File: config.mk
export PLATFORM = asap7
export DESIGN_NAME = fx_seq
export DESIGN_NICKNAME = d
export VERILOG_FILES = /design/src/rtl/fx_seq.sv
export SDC_FILE = /design/constraint.sdc
export NUM_CORES = 1
export LEC_CHECK = 0
export ABC_AREA = 1
export BUFFER_PORTS_ARGS = -buffer_cell BUFx2_ASAP7_75t_R
export CAP_MARGIN = 0
export CORE_MARGIN = 1
export CORE_UTILIZATION = 40
export CORNER = BC
export DETAILED_ROUTE_END_ITERATION = 10
export MAX_ROUTING_LAYER = M5
export PLACE_DENSITY = 0.72
export SYNTH_ARGS = -nofsm -noshare
export SYNTH_HDL_FRONTEND = slang
export SYNTH_SLANG_ARGS = --single-unit
File: constraint.sdc
# times in ps, capacitances in fF
create_clock -name clk -period 250 [get_ports clk]
set_input_delay 50 -clock clk [delete_from_list [all_inputs] [get_ports clk]]
set_output_delay 50 -clock clk [all_outputs]
set_load 1 [all_outputs]
File: src/rtl/fx_seq.sv
// fx_seq: sequences (x*x+y)*x, x*y, x+y or a qNaN through a shared FP32 multiplier and adder
module fx_seq #(
  parameter int MUL_LAT = 5,
  parameter int ADD_LAT = 7
) (
  input  logic        clk,
  input  logic        rst,
  input  logic        clk_en,
  input  logic        start,
  input  logic [1:0]  n,
  input  logic [31:0] dataa,
  input  logic [31:0] datab,
  output logic [31:0] result,
  output logic        done,
  output logic        busy,
  output logic [31:0] mul_a,
  output logic [31:0] mul_b,
  input  logic [31:0] mul_r,
  output logic [31:0] add_a,
  output logic [31:0] add_b,
  input  logic [31:0] add_r
);
  localparam int LMAX = MUL_LAT > ADD_LAT ? MUL_LAT : ADD_LAT;
  localparam int CW = LMAX > 1 ? $clog2(LMAX) : 1;
  localparam logic [CW-1:0] MC = CW'(MUL_LAT - 1);
  localparam logic [CW-1:0] AC = CW'(ADD_LAT - 1);
  localparam logic [31:0] QNAN = 32'h7FC00000;
  typedef enum logic [2:0] {IDLE, MUL1, ADD, MUL2, FIN} state_t;
  state_t state;
  logic [CW-1:0] cnt;
  logic [31:0] x, y;
  logic chain;
  logic last;
  assign last = cnt == '0;
  // sequencer: each unit's operands are held for its full latency, the unit output is taken on the last cycle
  always_ff @(posedge clk or negedge rst) begin
    if (!rst) begin
      state  <= IDLE;
      cnt    <= '0;
      x      <= '0;
      y      <= '0;
      chain  <= 1'b0;
      result <= '0;
      done   <= 1'b0;
      busy   <= 1'b0;
      mul_a  <= '0;
      mul_b  <= '0;
      add_a  <= '0;
      add_b  <= '0;
    end else if (clk_en) begin
      case (state)
        IDLE: if (start) begin
          x     <= dataa;
          y     <= datab;
          chain <= n == 2'd0;
          busy  <= 1'b1;
          case (n)
            2'd0: begin state <= MUL1; cnt <= MC; mul_a <= dataa; mul_b <= dataa; end
            2'd1: begin state <= MUL2; cnt <= MC; mul_a <= dataa; mul_b <= datab; end
            2'd2: begin state <= ADD;  cnt <= AC; add_a <= dataa; add_b <= datab; end
            2'd3: begin state <= FIN;  result <= QNAN; done <= 1'b1; end
          endcase
        end
        MUL1: if (last) begin
          state <= ADD;
          cnt   <= AC;
          mul_a <= '0;
          mul_b <= '0;
          add_a <= mul_r;
          add_b <= y;
        end else cnt <= cnt - 1'b1;
        ADD: if (last) begin
          add_a <= '0;
          add_b <= '0;
          if (chain) begin
            state <= MUL2;
            cnt   <= MC;
            mul_a <= add_r;
            mul_b <= x;
          end else begin
            state  <= FIN;
            result <= add_r;
            done   <= 1'b1;
          end
        end else cnt <= cnt - 1'b1;
        MUL2: if (last) begin
          state  <= FIN;
          mul_a  <= '0;
          mul_b  <= '0;
          result <= mul_r;
          done   <= 1'b1;
        end else cnt <= cnt - 1'b1;
        FIN: begin
          state <= IDLE;
          done  <= 1'b0;
          busy  <= 1'b0;
        end
        default: state <= IDLE;
      endcase
    end
  end
endmodule

# Yosys cells after proc, flatten, opt, wreduce, memory -nomap -nowiden
# Index checks and enable logic that the tools add are counted.
word_totals:
  latchBits: 0
  mem_bits_ro: 0
  mem_bits_rw: 0
  mem_count: 0
  regBits: 233
  in_bits: 134
  out_inout_bits: 162
  word_cells: 100
op_classes:
  reduce_logical: 20
  shift: 0
  magnitude_cmp: 0
  mul: 0
  n_eq_ne: 21
  n_bitwise: 0
  n_div: 0
  addsub: 1
  mux: 46
ops:
  columns: ["operator", "n"]
  rows:
  - ["two-way mux 32 bit", 18]
  - ["one-hot mux 32 bit (3 select lines)", 5]
  - ["one-hot mux 32 bit (2 select lines)", 1]
  - ["one-hot mux 3 bit (4 select lines)", 3]
  - ["two-way mux 3 bit", 10]
  - ["AND reduction 7 bit", 4]
  - ["inequality test 2 bit (second input constant)", 8]
  - ["AND reduction 6 bit", 2]
  - ["nonzero test 3 bit", 3]
  - ["nonzero test 4 bit", 2]
  - ["equality test 3 x 2 -> 1 bit (second input constant)", 2]
  - ["zero test 3 bit", 2]
  - ["two-way mux 1 bit", 6]
  - ["inequality test 2 x 1 -> 1 bit (second input constant)", 3]
  - ["inequality test 3 x 2 -> 1 bit (second input constant)", 2]
  - ["one-hot mux 3 bit (2 select lines)", 1]
  - ["AND reduction 3 bit", 2]
  - ["AND reduction 5 bit", 1]
  - ["equality test 2 bit (second input constant)", 2]
  - ["one-hot mux 1 bit (4 select lines)", 1]
  - ["OR reduction 2 bit", 2]
  - ["equality test 3 x 1 -> 1 bit (second input constant)", 1]
  - ["equality test 3 bit (second input constant)", 1]
  - ["inequality test 3 bit (second input constant)", 1]
  - ["other kinds (5)", 5]

# Logic depth before layout (Yosys ltp)
# Gate-level depths: netlist of run 1.
depth:
  ltp_word: 5
  mapped_depth: 10
  mapped_depth_nobuf: 7

# Worst setup path before layout of run 1
# OpenSTA, ideal clock, no wires.
synth_timing:
  path_kind: "reg-to-reg"
  from: "reg state[1]"
  to: "reg add_a[10]"
  path_stages_with_launch: 9
  setup_time_ps: 15.2
  period_less_slack_ps: 223.2
  path_buffers: 2
  required_time_ps: 234.8
  t_arrival_ps: 208.1
  slack_ps: 26.8
  path_cell_list: "DFFASRHQNx1 INVx4 NAND2x2 NOR2x2 OAI21x1 NAND2x1 BUFx3 BUFx5 OAI21x1"
synth_between:
  elab_chain_len: 3
  elab_cells_between_ends: 10
  cone_classes: "6 x eq/ne; 1 x mux; 3 x reduce/logical"
synth_rtl:
  columns: ["element", "line_no", "source"]
  rows:
  - ["from (decl)", "29", "state_t state;"]
  - ["from (signal assigned)", "38", "state <= IDLE;"]
  - ["from (signal assigned)", "58", "2'd0: begin state <= MUL1; cnt <= MC; mul_a <= dataa; mul_b <= dataa; end"]
  - ["from (signal assigned)", "59", "2'd1: begin state <= MUL2; cnt <= MC; mul_a <= dataa; mul_b <= datab; end"]
  - ["equality test 3 x 1 -> 1 bit, or another cell as far along", "51", "case (state)"]
  - ["inequality test 2 bit (no source line), or another cell as far along", null, null]
  - ["AND reduction 6 bit (no source line)", null, null]
  - ["to (signal assigned)", "69", "add_a <= mul_r;"]
  - ["to (decl)", "19", "output logic [31:0] add_a,"]
# Parallel ways exist; a longest one is shown, timed or not.
# A chain may end at the register's enable or synchronous reset.

# Worst setup path in the final report of run 1
layout_timing:
  from: "reg state[1]"
  to: "reg mul_b[13]"
layout_between:
  elab_chain_len: 4
  elab_cells_between_ends: 13
  cone_classes: "8 x eq/ne; 1 x mux; 4 x reduce/logical"
layout_rtl:
  columns: ["element", "line_no", "source"]
  rows:
  - ["equality test 3 x 2 -> 1 bit or equality test 3 x 1 -> 1 bit (tied branches)", "51", null]
  - ["OR reduction 2 bit (no source line)", null, null]
  - ["inequality test 2 x 1 -> 1 bit (no source line) or nonzero test 3 bit (tied branches)", null, null]
  - ["AND reduction 7 bit (no source line)", null, null]
  - ["to (signal assigned)", "47", "mul_b <= '0;"]
  - ["to (signal assigned)", "58", null]
  - ["to (signal assigned)", "59", null]
  - ["to (decl)", "17", "output logic [31:0] mul_b,"]
# Parallel ways exist; a longest one is shown, timed or not.

==> results of run 1 <==
-- worst min-delay path by stage --
stage                                  endpoint  depth (start not counted)  slack [ps]            startpoint
after global routing       add_a[5]$_DFFE_PN0P_                          3         0.2              mul_r[5]
after CTS                  add_a[5]$_DFFE_PN0P_                          3        0.05              mul_r[5]
final                     add_b[24]$_DFFE_PN0P_                          3           2             datab[24]
after detailed placement   state[2]$_DFFE_PN0P_                          1          39  state[2]$_DFFE_PN0P_
after floorplan            add_a[0]$_DFFE_PN0P_                          0          33                   rst
after global placement         done$_DFFE_PN0P_                          1          39      done$_DFFE_PN0P_
-- worst register-to-register path: cells and delay by family, from the launching register on --
family | cells | stage delay (ps)
flip-flops | 1 | 51
AO/OA/AOI/OAI | 1 | 11
buffers and inverters | 2 | 48
AND/OR/NAND/NOR | 5 | 126
-- report_power, final --
part	internal, mW	switching, mW
clock	0.564	0.518
sequential	2.13	0.184
combinational	2.03	3.86
total	4.72	4.56
-- per-layer routing --
metal	routed length, um	track usage (%)	vias to the layer above
M7	0	-	-
M6	0	-	0
M5	214	2.32	0
M4	653	3.16	209
M3	2890	22.3	1072
M2	2080	24.6	9209
M1	-	-	5953
-- registers in the layout, indices dropped and copies added, names as in the netlist --
name and cells:
mul_b 32, state 3, chain 1, done 1, mul_a 32, y 32, cnt 3, busy 1
x 32, add_a 32, result 32, add_b 32
-- synth_stat cells, drive strengths merged --
master     number  area (um^2)
INV           332         14.7
NAND2         246         24.8
OAI21         244         28.5
DFFASRHQN     233         88.3
BUF           115         11.1
NAND3          99         16.0
NOR2           81         7.38
AO21           71         6.21
AOI22          69         10.1
OAI22          55         8.02
AND3           32         2.80
AOI21          10         1.17
NOR3            3        0.612
OA21            3        0.306
AND2            2        0.233
OR3             1       0.0875
TIEHI           1       0.0437
XNOR2           1        0.160
-- cell families after synthesis --
family | after synthesis | share of synthesized area [%]
AOI/OAI and AO/OA | 452 | 24.6
xor gates and xnor gates | 1 | 0.0727
buffers and inverters | 447 | 11.7
DFF | 233 | 40.1
other | 1 | 0.0198
and+or+nand+nor | 464 | 23.5
-- metrics by stage --
stage | worst slack (ps) | cell area (um^2) | util [%] | power (mW)
2_1_floorplan | 26.8 | 231 | - | 7.04
3_3_place_gp | 22.6 | 255 | 46.9 | 8.07
3_5_place_dp | 17.4 | 255 | 46.9 | 8.13
4_1_cts | 11.8 | 265 | 48.7 | 9.30
5_1_grt | 0.353 | 265 | 48.8 | 9.60
6_report | 5.83 | 265 | 48.8 | 9.28
-- layout make-up --
cell class	count	area, um^2
Multi-Input combinational cell	917	107
Tie cell	233	10.2
Timing Repair Buffer	429	35.0
Sequential cell	233	88.3
Fill cell	2755	279
Inverter	332	14.7
Clock inverter	3	0.467
Clock buffer	21	5.07
Tap cell	172	5.02
-- what timing repair did --
action / in CTS / in global routing
endpoints found under the hold margin: 61 / 5
hold buffers: 57 / 5
setup buffers: 0 / 0
endpoints found under the setup margin: 0 / 2
==> flow_summary.yaml, run 1 <==
cells_and_area:
  layout-drive-gt1-share_pct: 24.6
  layout.cells.non_filler: 2340
  mostFrequentLayoutCell: "BUFx2"
  insertedDiodeCount: 0
  nNetsFinal: 2295
  area_growth_pct: 20.3
  final_cell_mix: "BUFx2, INVx1, OAI21x1"
yosys:
  synth_seq_cells: 233
  yosysSeqAreaShare_pct: 40.1
  syn_inst: 1598
  ys_types: 31
  syn_area_um2: 220
  yosysWarnings: 1
  avgSynthCellArea_um2: 0.138
critical_path:
  end_kind: "flip-flop"
  slowest_delay_ps: 51
  crit_fanout: 51
  path_class: "flip-flop to flip-flop"
  worst-path-buf-inv: 2
  path_cells: "BUFx3, NAND2x2, NOR2x2, BUFx6f, NAND2x1, OAI21x1, NAND3x1, NAND2x1"
  crit_family: "simple AND/OR/NAND/NOR gates"
  reg2reg_depth: 8
  ff2ff_setup_slack_ps: 6
  r2r_end: "mul_b[13]$_DFFE_PN0P_"
  slowest_stage: "DFFASRHQNx1"
  cp.arrival_ps: 300
  worstReg2RegStart: "state[1]$_DFFE_PN0P_"
  path_depth: 8
  cp-endpoint: "mul_b[13]$_DFFE_PN0P_"
  start_kind: "flip-flop"
  crit_top_cell: "NAND2x1"
  cp-startpoint: "state[1]$_DFFE_PN0P_"
  cp_data_required_time_ps: 306
routing:
  drc: 0
  vias: 16443
  vias_per_cell: 7.03
  ant_nets: 0
  wl_per_cell_um: 2.50
  first_pass_iters: 4
  drt_iter0_drc: 271
  wirelength_mm: 5.84
sta:
  slew_headroom_pct: 50.1
  fin_crit_ps: 244
  worst_pin_slew_ps: 160
  setup_tns_ps: 0
  skew_ps: 6.85
  finalCritPeriodShare_pct: 97.7
  grt_setup_unrepaired: "no"
  fmax_ghz: 4.10
  slew_viol_final: 0
  finalHoldViolCount: 0
  setup_viol: 0
  holdWs_ps: 1.62
clock_tree:
  cts_resized: 0
  clock_sinks: 233
  cts_made_buffers: 15
  clockBufferDepth: 3
  clk_pin_slew_worst_paths_ps: 14
  root_buffer: "BUFx8"
  cts_tree: "built"
  clk_latency_ps: 65
  htree_levels: 1
place:
  placedCellCount: 2254
  gp_congestion: 0.629
  numPortBuffers: 295
  dpl.hpwl_mm: 4.45
pwr:
  vdd_drop_max_v: 0.0149
  p_leak_nw: 125
  pwr_density_cell_nw_per_um2: 35000
flow_run:
  cap_viol_max_count: 0
run_status:
  status: "completed"
floorplan:
  die-area_um2: 649
  rows: 86
  die_w_um: 25.5
  start_util_pct: 40.5
  ioPinCount: 296
  die_y_um: 25.5
  coreArea_um2: 544
global_route:
  grtUsageTotal_pct: 14.0
  grt_pass1_wl_mm: 8.79
  grt_overflow_total: 0
  grt_pass1_vias: 15158
  grt_start_max_net_pins: 61
hold_path:
  hold_class: "primary input to flip-flop"
Note: power is estimated with default switching activity, not from simulation.
==> inputs of run 2 (changes only) <==
--- a/config.mk
+++ b/config.mk
@@ -5,7 +5,6 @@
 export SDC_FILE = /design/constraint.sdc
 export NUM_CORES = 1
 export LEC_CHECK = 0
-export ABC_AREA = 1
 export BUFFER_PORTS_ARGS = -buffer_cell BUFx2_ASAP7_75t_R
 export CAP_MARGIN = 0
 export CORE_MARGIN = 1
@@ -13,7 +12,7 @@
 export CORNER = BC
 export DETAILED_ROUTE_END_ITERATION = 10
 export MAX_ROUTING_LAYER = M5
-export PLACE_DENSITY = 0.72
+export PLACE_DENSITY = 0.73
 export SYNTH_ARGS = -nofsm -noshare
 export SYNTH_HDL_FRONTEND = slang
 export SYNTH_SLANG_ARGS = --single-unit
==> run 2 against run 1 <==
Routed wire length down 11%. Non-clock buffer count up 86. First-iteration DRC count up 71%. Core utilization up 4.7 points. Clock power up 21%. Critical path depth down 2. Fmax up 1.5%. Clock-buffer cell count up 29. Worst hold slack better by 2.0 ps. Design area down 14%. Final cell count down 13%. Via count down 8.4%.
==> flow_summary.yaml, run 2 <==
critical_path:
  cp_data_required_time_ps: 309
  path_class: "flip-flop to flip-flop"
  crit_fanout: 31
  cp.arrival_ps: 300
  start_kind: "flip-flop"
  end_kind: "flip-flop"
clock_tree:
  clk_latency_ps: 75
  root_buffer: "BUFx4"
  htree_levels: 1
  clk_pin_slew_worst_paths_ps: 12
  clock_sinks: 233
  clockBufferDepth: 3
  cts_made_buffers: 28
  cts_tree: "built"
  post-cts-setup-buffers: 0
routing:
  drt_iter0_drc: 464
  vias_per_cell: 7.38
  first_pass_iters: 4
  ant_nets: 0
  wl_per_cell_um: 2.55
  drc: 0
  vias: 15068
  wirelength_mm: 5.20
pwr:
  vdd_drop_max_v: 0.00961
  pwr_density_cell_nw_per_um2: 35700
  p_leak_nw: 104
yosys:
  synth_seq_cells: 233
  yosysSeqAreaShare_pct: 50.9
  synthArstFlopShare_pct: 100
  avgSynthCellArea_um2: 0.146
  synth_area_leaders: "DFFASRHQNx1, AO221x1, OA21x2"
  yosysWarnings: 1
  syn_area_um2: 173
  synthFlopType: "DFFASRHQNx1"
  ys_types: 34
  synth_top_area_share_pct: 50.9
  syn_inst: 1187
  synthTopCellsByCount: "INVx1, DFFASRHQNx1, OA21x2, AO221x1, AO21x1"
  synthMostInstantiatedCell: "INVx1"
  yosys.area.top_type: "DFFASRHQNx1"
sta:
  slew_viol_final: 0
  finalCritPeriodShare_pct: 96.2
  worst_pin_slew_ps: 127
  fmax_ghz: 4.16
  holdWs_ps: 3.67
  fin_crit_ps: 241
  grt_setup_unrepaired: "no"
  setup_viol: 0
  finalHoldViolCount: 0
  setup_tns_ps: 0
  skew_ps: 5.61
  slew_headroom_pct: 60.4
cells_and_area:
  insertedDiodeCount: 0
  mostFrequentLayoutCell: "BUFx2"
  area_growth_pct: 31.4
  nNetsFinal: 2002
  layout-drive-gt1-share_pct: 40.0
  nFillCells: 2057
  final_cell_mix: "BUFx2, INVx1, DFFASRHQNx1, TIEHIx1, OA21x2"
place:
  numPortBuffers: 295
  dpl.hpwl_mm: 3.54
  gp_congestion: 0.664
floorplan:
  start_util_pct: 40.7
  ioPinCount: 296
  rows: 76
  coreArea_um2: 427
  die_w_um: 22.8
  die_y_um: 22.8
  die-area_um2: 521
global_route:
  grt_pass1_vias: 13524
  use_m3_pct: 22.7
  grt_start_max_net_pins: 54
  use_m4_pct: 3.00
  grt_pass1_wl_mm: 7.74
  busiest_layer: "M2"
  grt_overflow_total: 0
  grtUsageTotal_pct: 15.1
  grt.m2_usage_pct: 28.0
flow_run:
  cap_viol_max_count: 0
run_status:
  status: "completed"
hold_path:
  hold_class: "primary input to flip-flop"
[run 2: changes by cell type in the layout (fill, tap and decap cells not counted), moves of 36 or more]
cell and change:
OAI21x1 -241, AO221x1 +126, NAND2x1 -151, NAND3x1 -96, NAND2x2 -56, OA21x2 +162
INVx1 -93, OAI22x1 -50, BUFx2 +111, AOI22x1 -69, AO21x1 +36
[run 2: report_power, final]
group,internal [mW],switching (mW)
logic,2.00,1.92
clock network,0.784,0.523
registers,2.54,0.376
total,5.32,2.82
[run 2: path summary, 6_finish.rpt]
check	start	endpoint	slack [ps]	cells past startpoint
worst max-delay path	state[1]$_DFFE_PN0P_	result[5]$_DFFE_PN0P_	9	6
worst min-delay path	mul_r[11]	add_a[11]$_DFFE_PN0P_	4	3
worst max register to register	state[1]$_DFFE_PN0P_	result[5]$_DFFE_PN0P_	9	6
worst min register to register	cnt[2]$_DFFE_PN0P_	cnt[2]$_DFFE_PN0P_	44	1
max in group asynchronous	rst	state[1]$_DFFE_PN0P_	180	3
min in group asynchronous	rst	result[31]$_DFFE_PN0P_	9	3
[run 2: repair_timing]
| action | CTS | global route |
|---|---|---|
| hold buffers | 124 | 43 |
| endpoints found under the hold margin | 144 | 49 |
| endpoints found under the setup margin | 13 | 0 |
| resized for setup | 1 | 0 |
[run 2: layout make-up]
class / instances / area [um^2] / share of cell area (%)
Timing Repair Buffer: 515 / 39.9 / 17.5
Multi-Input combinational cell: 622 / 66.9 / 29.4
Inverter: 235 / 10.3 / 4.52
Clock buffer: 50 / 7.74 / 3.40
Tap cell: 152 / 4.43 / 1.95
Tie cell: 233 / 10.2 / 4.47
Clock inverter: 1 / 0.102 / 0.0448
Sequential cell: 233 / 88.3 / 38.8
[run 2: worst max-delay path, cell delays in order (launching register included)]
cell,delay [ps]
DFFASRHQNx1,57
INVx2,29
AOI211x1,28
OR4x2,41
BUFx6f,24
NAND2x1,15
OA21x2,17
[run 2: cells by family after synthesis]
| group | after synthesis | share of synthesized area (%) |
|---|---|---|
| AOI/OAI and AO/OA | 439 | 28.8 |
| xor gates and xnor gates | 2 | 0.185 |
| buffers and inverters | 331 | 10.6 |
| DFF | 233 | 50.9 |
| other | 1 | 0.0252 |
| and+or+nand+nor | 181 | 9.51 |
[run 2: routing by layer]
| metal | routed length [um] | vias up |
|---|---|---|
| M1 | - | 5197 |
| M2 | 1780 | 8167 |
| M3 | 2440 | 1456 |
| M4 | 758 | 248 |
| M5 | 217 | 0 |
| M6 | 0 | 0 |
| M7 | 0 | - |
[run 2: through the flow]
stage | worst slack, ps | instance area (um^2) | cells | power (mW) | util [%]
CTS | 16.3 | 225 | 1998 | 8.12 | 52.7
global placement | 8.21 | 208 | 1823 | 6.72 | 48.7
global route | 4.32 | 228 | 2041 | 8.40 | 53.4
detailed placement | 1.48 | 208 | 1823 | 6.76 | 48.7
floorplan | 39.9 | 184 | 1419 | 5.73 | -
finish | 9.42 | 228 | 2041 | 8.14 | 53.4
==> inputs of run 3 (changes only) <==
--- a/config.mk
+++ b/config.mk
@@ -13,6 +13,7 @@
 export DETAILED_ROUTE_END_ITERATION = 10
 export MAX_ROUTING_LAYER = M5
 export PLACE_DENSITY = 0.73
+export REMOVE_ABC_BUFFERS = 1
 export SYNTH_ARGS = -nofsm -noshare
 export SYNTH_HDL_FRONTEND = slang
 export SYNTH_SLANG_ARGS = --single-unit
==> run 3 against run 2 <==
Largest cell class unchanged. Clock skew is 0.38 ps higher. Total power grew 0.11%. Highest routed layer unchanged. Clock power about the same. Largest power group unchanged. Sequential share of layout area shrank 0.27 points. Critical path type unchanged.
==> flow_summary.yaml, run 3 (synthesis results as in run 2) <==
routing:
  vias_per_cell: 7.33
  vias: 15135
  first_pass_iters: 4
  drc: 0
  wl_m3_mm: 2.50
  routed-wl-m4_um: 754
  ant_nets: 0
  wl_per_cell_um: 2.53
  wirelength_mm: 5.23
  wl_m2_mm: 1.76
  drt_iter0_drc: 456
floorplan:
  start_util_pct: 40.7
  coreArea_um2: 427
  die_w_um: 22.8
  die_y_um: 22.8
  ioPinCount: 296
  rows: 76
  die-area_um2: 521
pwr:
  p_leak_nw: 105
  vdd_drop_max_v: 0.00904
  pwr_density_cell_nw_per_um2: 35500
flow_run:
  cap_viol_max_count: 0
hold_path:
  hold_class: "primary input to flip-flop"
  holdPathStages: 3
  min-delay-start: "dataa[24]"
  min_to: "x[24]$_DFFE_PN0P_"
critical_path:
  ff2ff_setup_slack_ps: 2
  crit_fanout: 34
  cp_data_required_time_ps: 319
  end_kind: "flip-flop"
  r2r_end: "mul_a[12]$_DFFE_PN0P_"
  path_class: "flip-flop to flip-flop"
  worstReg2RegStart: "state[0]$_DFFE_PN0P_"
  cp.arrival_ps: 317
  reg2reg_depth: 7
  start_kind: "flip-flop"
cells_and_area:
  final_cell_mix: "BUFx2, INVx1, DFFASRHQNx1, TIEHIx1, OA21x2"
  layout.cells.non_filler: 2066
  layout-drive-gt1-share_pct: 40.8
  nNetsFinal: 2028
  insertedDiodeCount: 0
  mostFrequentLayoutCell: "BUFx2"
  nFillCells: 2188
  fin_area_um2: 229
  area_growth_pct: 32.3
place:
  dpl.hpwl_mm: 3.47
  placed_cell_area_um2: 208
  numPortBuffers: 295
  gp_congestion: 0.629
  placedCellCount: 1827
run_status:
  status: "completed"
clock_tree:
  cts_made_buffers: 28
  clockBufferDepth: 3
  cts_tree: "built"
  clk_latency_ps: 75
  htree_levels: 1
  root_buffer: "BUFx4"
  clk_pin_slew_worst_paths_ps: 12
  clock_sinks: 233
sta:
  slew_viol_final: 0
  setup_viol: 0
  fmax_ghz: 4.04
  worst_pin_slew_ps: 125
  slew_headroom_pct: 61.0
  grt_setup_unrepaired: "no"
  finalCritPeriodShare_pct: 99.1
  fin_crit_ps: 248
  finalHoldViolCount: 0
  skew_ps: 5.99
global_route:
  grt_overflow_total: 0
  grt_pass1_vias: 13766
  grtUsageTotal_pct: 15.3
  grt_pass1_wl_mm: 7.86
  grt_start_max_net_pins: 70
## run 3: cell count changes in the layout (fill, tap and decap cells not counted), sizes merged
cell,delta
INV,+1
BUF,+24
## run 3: how the worst max path moves through the flow
| stage | from | endpoint |
|---|---|---|
| after floorplan | state[2]$_DFFE_PN0P_ | chain$_DFFE_PN0P_ |
| after global placement | state[1]$_DFFE_PN0P_ | add_b[9]$_DFFE_PN0P_ |
| after detailed placement | n[1] | add_b[10]$_DFFE_PN0P_ |
| after CTS | state[2]$_DFFE_PN0P_ | result[30]$_DFFE_PN0P_ |
| after global routing | state[1]$_DFFE_PN0P_ | mul_a[12]$_DFFE_PN0P_ |
| final | state[0]$_DFFE_PN0P_ | mul_a[12]$_DFFE_PN0P_ |
## run 3: per-layer routing
layer | GRT usage (%) | vias to the layer above | part of all wire [%]
M7 | - | - | 0
M6 | - | 0 | 0
M5 | 3.02 | 0 | 4.0
M4 | 3.06 | 225 | 14
M3 | 23.8 | 1533 | 48
M2 | 27.5 | 8129 | 34
M1 | - | 5248 | -
## run 3: power by group
group	switching, mW	internal [mW]
logic	1.94	2.01
clock network	0.513	0.774
registers	0.370	2.54
## run 3: worst max-delay path: stages (launching register included)
cell	delay [ps]
DFFASRHQNx1	38
BUFx3	24
NAND2x1	21
AND3x2	30
OR2x2	22
NOR3x2	12
BUFx6f	18
OA21x2	35
## run 3: metrics by stage
step / worst slack [ps] / utilization [%] / power [mW] / setup TNS [ps] / hold WS (ps)
finish: 2.26 / 53.8 / 8.15 / 0 / 5.73
global route: 2.86 / 53.8 / 8.42 / 0 / 0.294
CTS: 9.50 / 53.3 / 8.13 / 0 / 0.0612
detailed placement: 19.6 / 48.7 / 6.78 / 0 / 43.3
global placement: 17.1 / 48.7 / 6.74 / 0 / 41.9
floorplan: -306 / - / 5.58 / -36107 / 33.1
## run 3: final cells by class
class	instances	area (um^2)	area share, %
clock buffers	48	7.63	3.32
well taps	152	4.43	1.93
flip-flops and latches	233	88.3	38.5
clock inverters	2	0.160	0.0699
tie cells	233	10.2	4.44
inverters	235	10.3	4.48
multi-input cells	622	67.0	29.2
repair buffers	541	41.5	18.1
## run 3: timing repair
action                                  4_1_cts  5_1_grt
hold endpoints to repair                    179       32
endpoints found under the setup margin        0        6
hold buffers                                159       28
setup buffers                                 0        2
gates resized for setup                       0        1
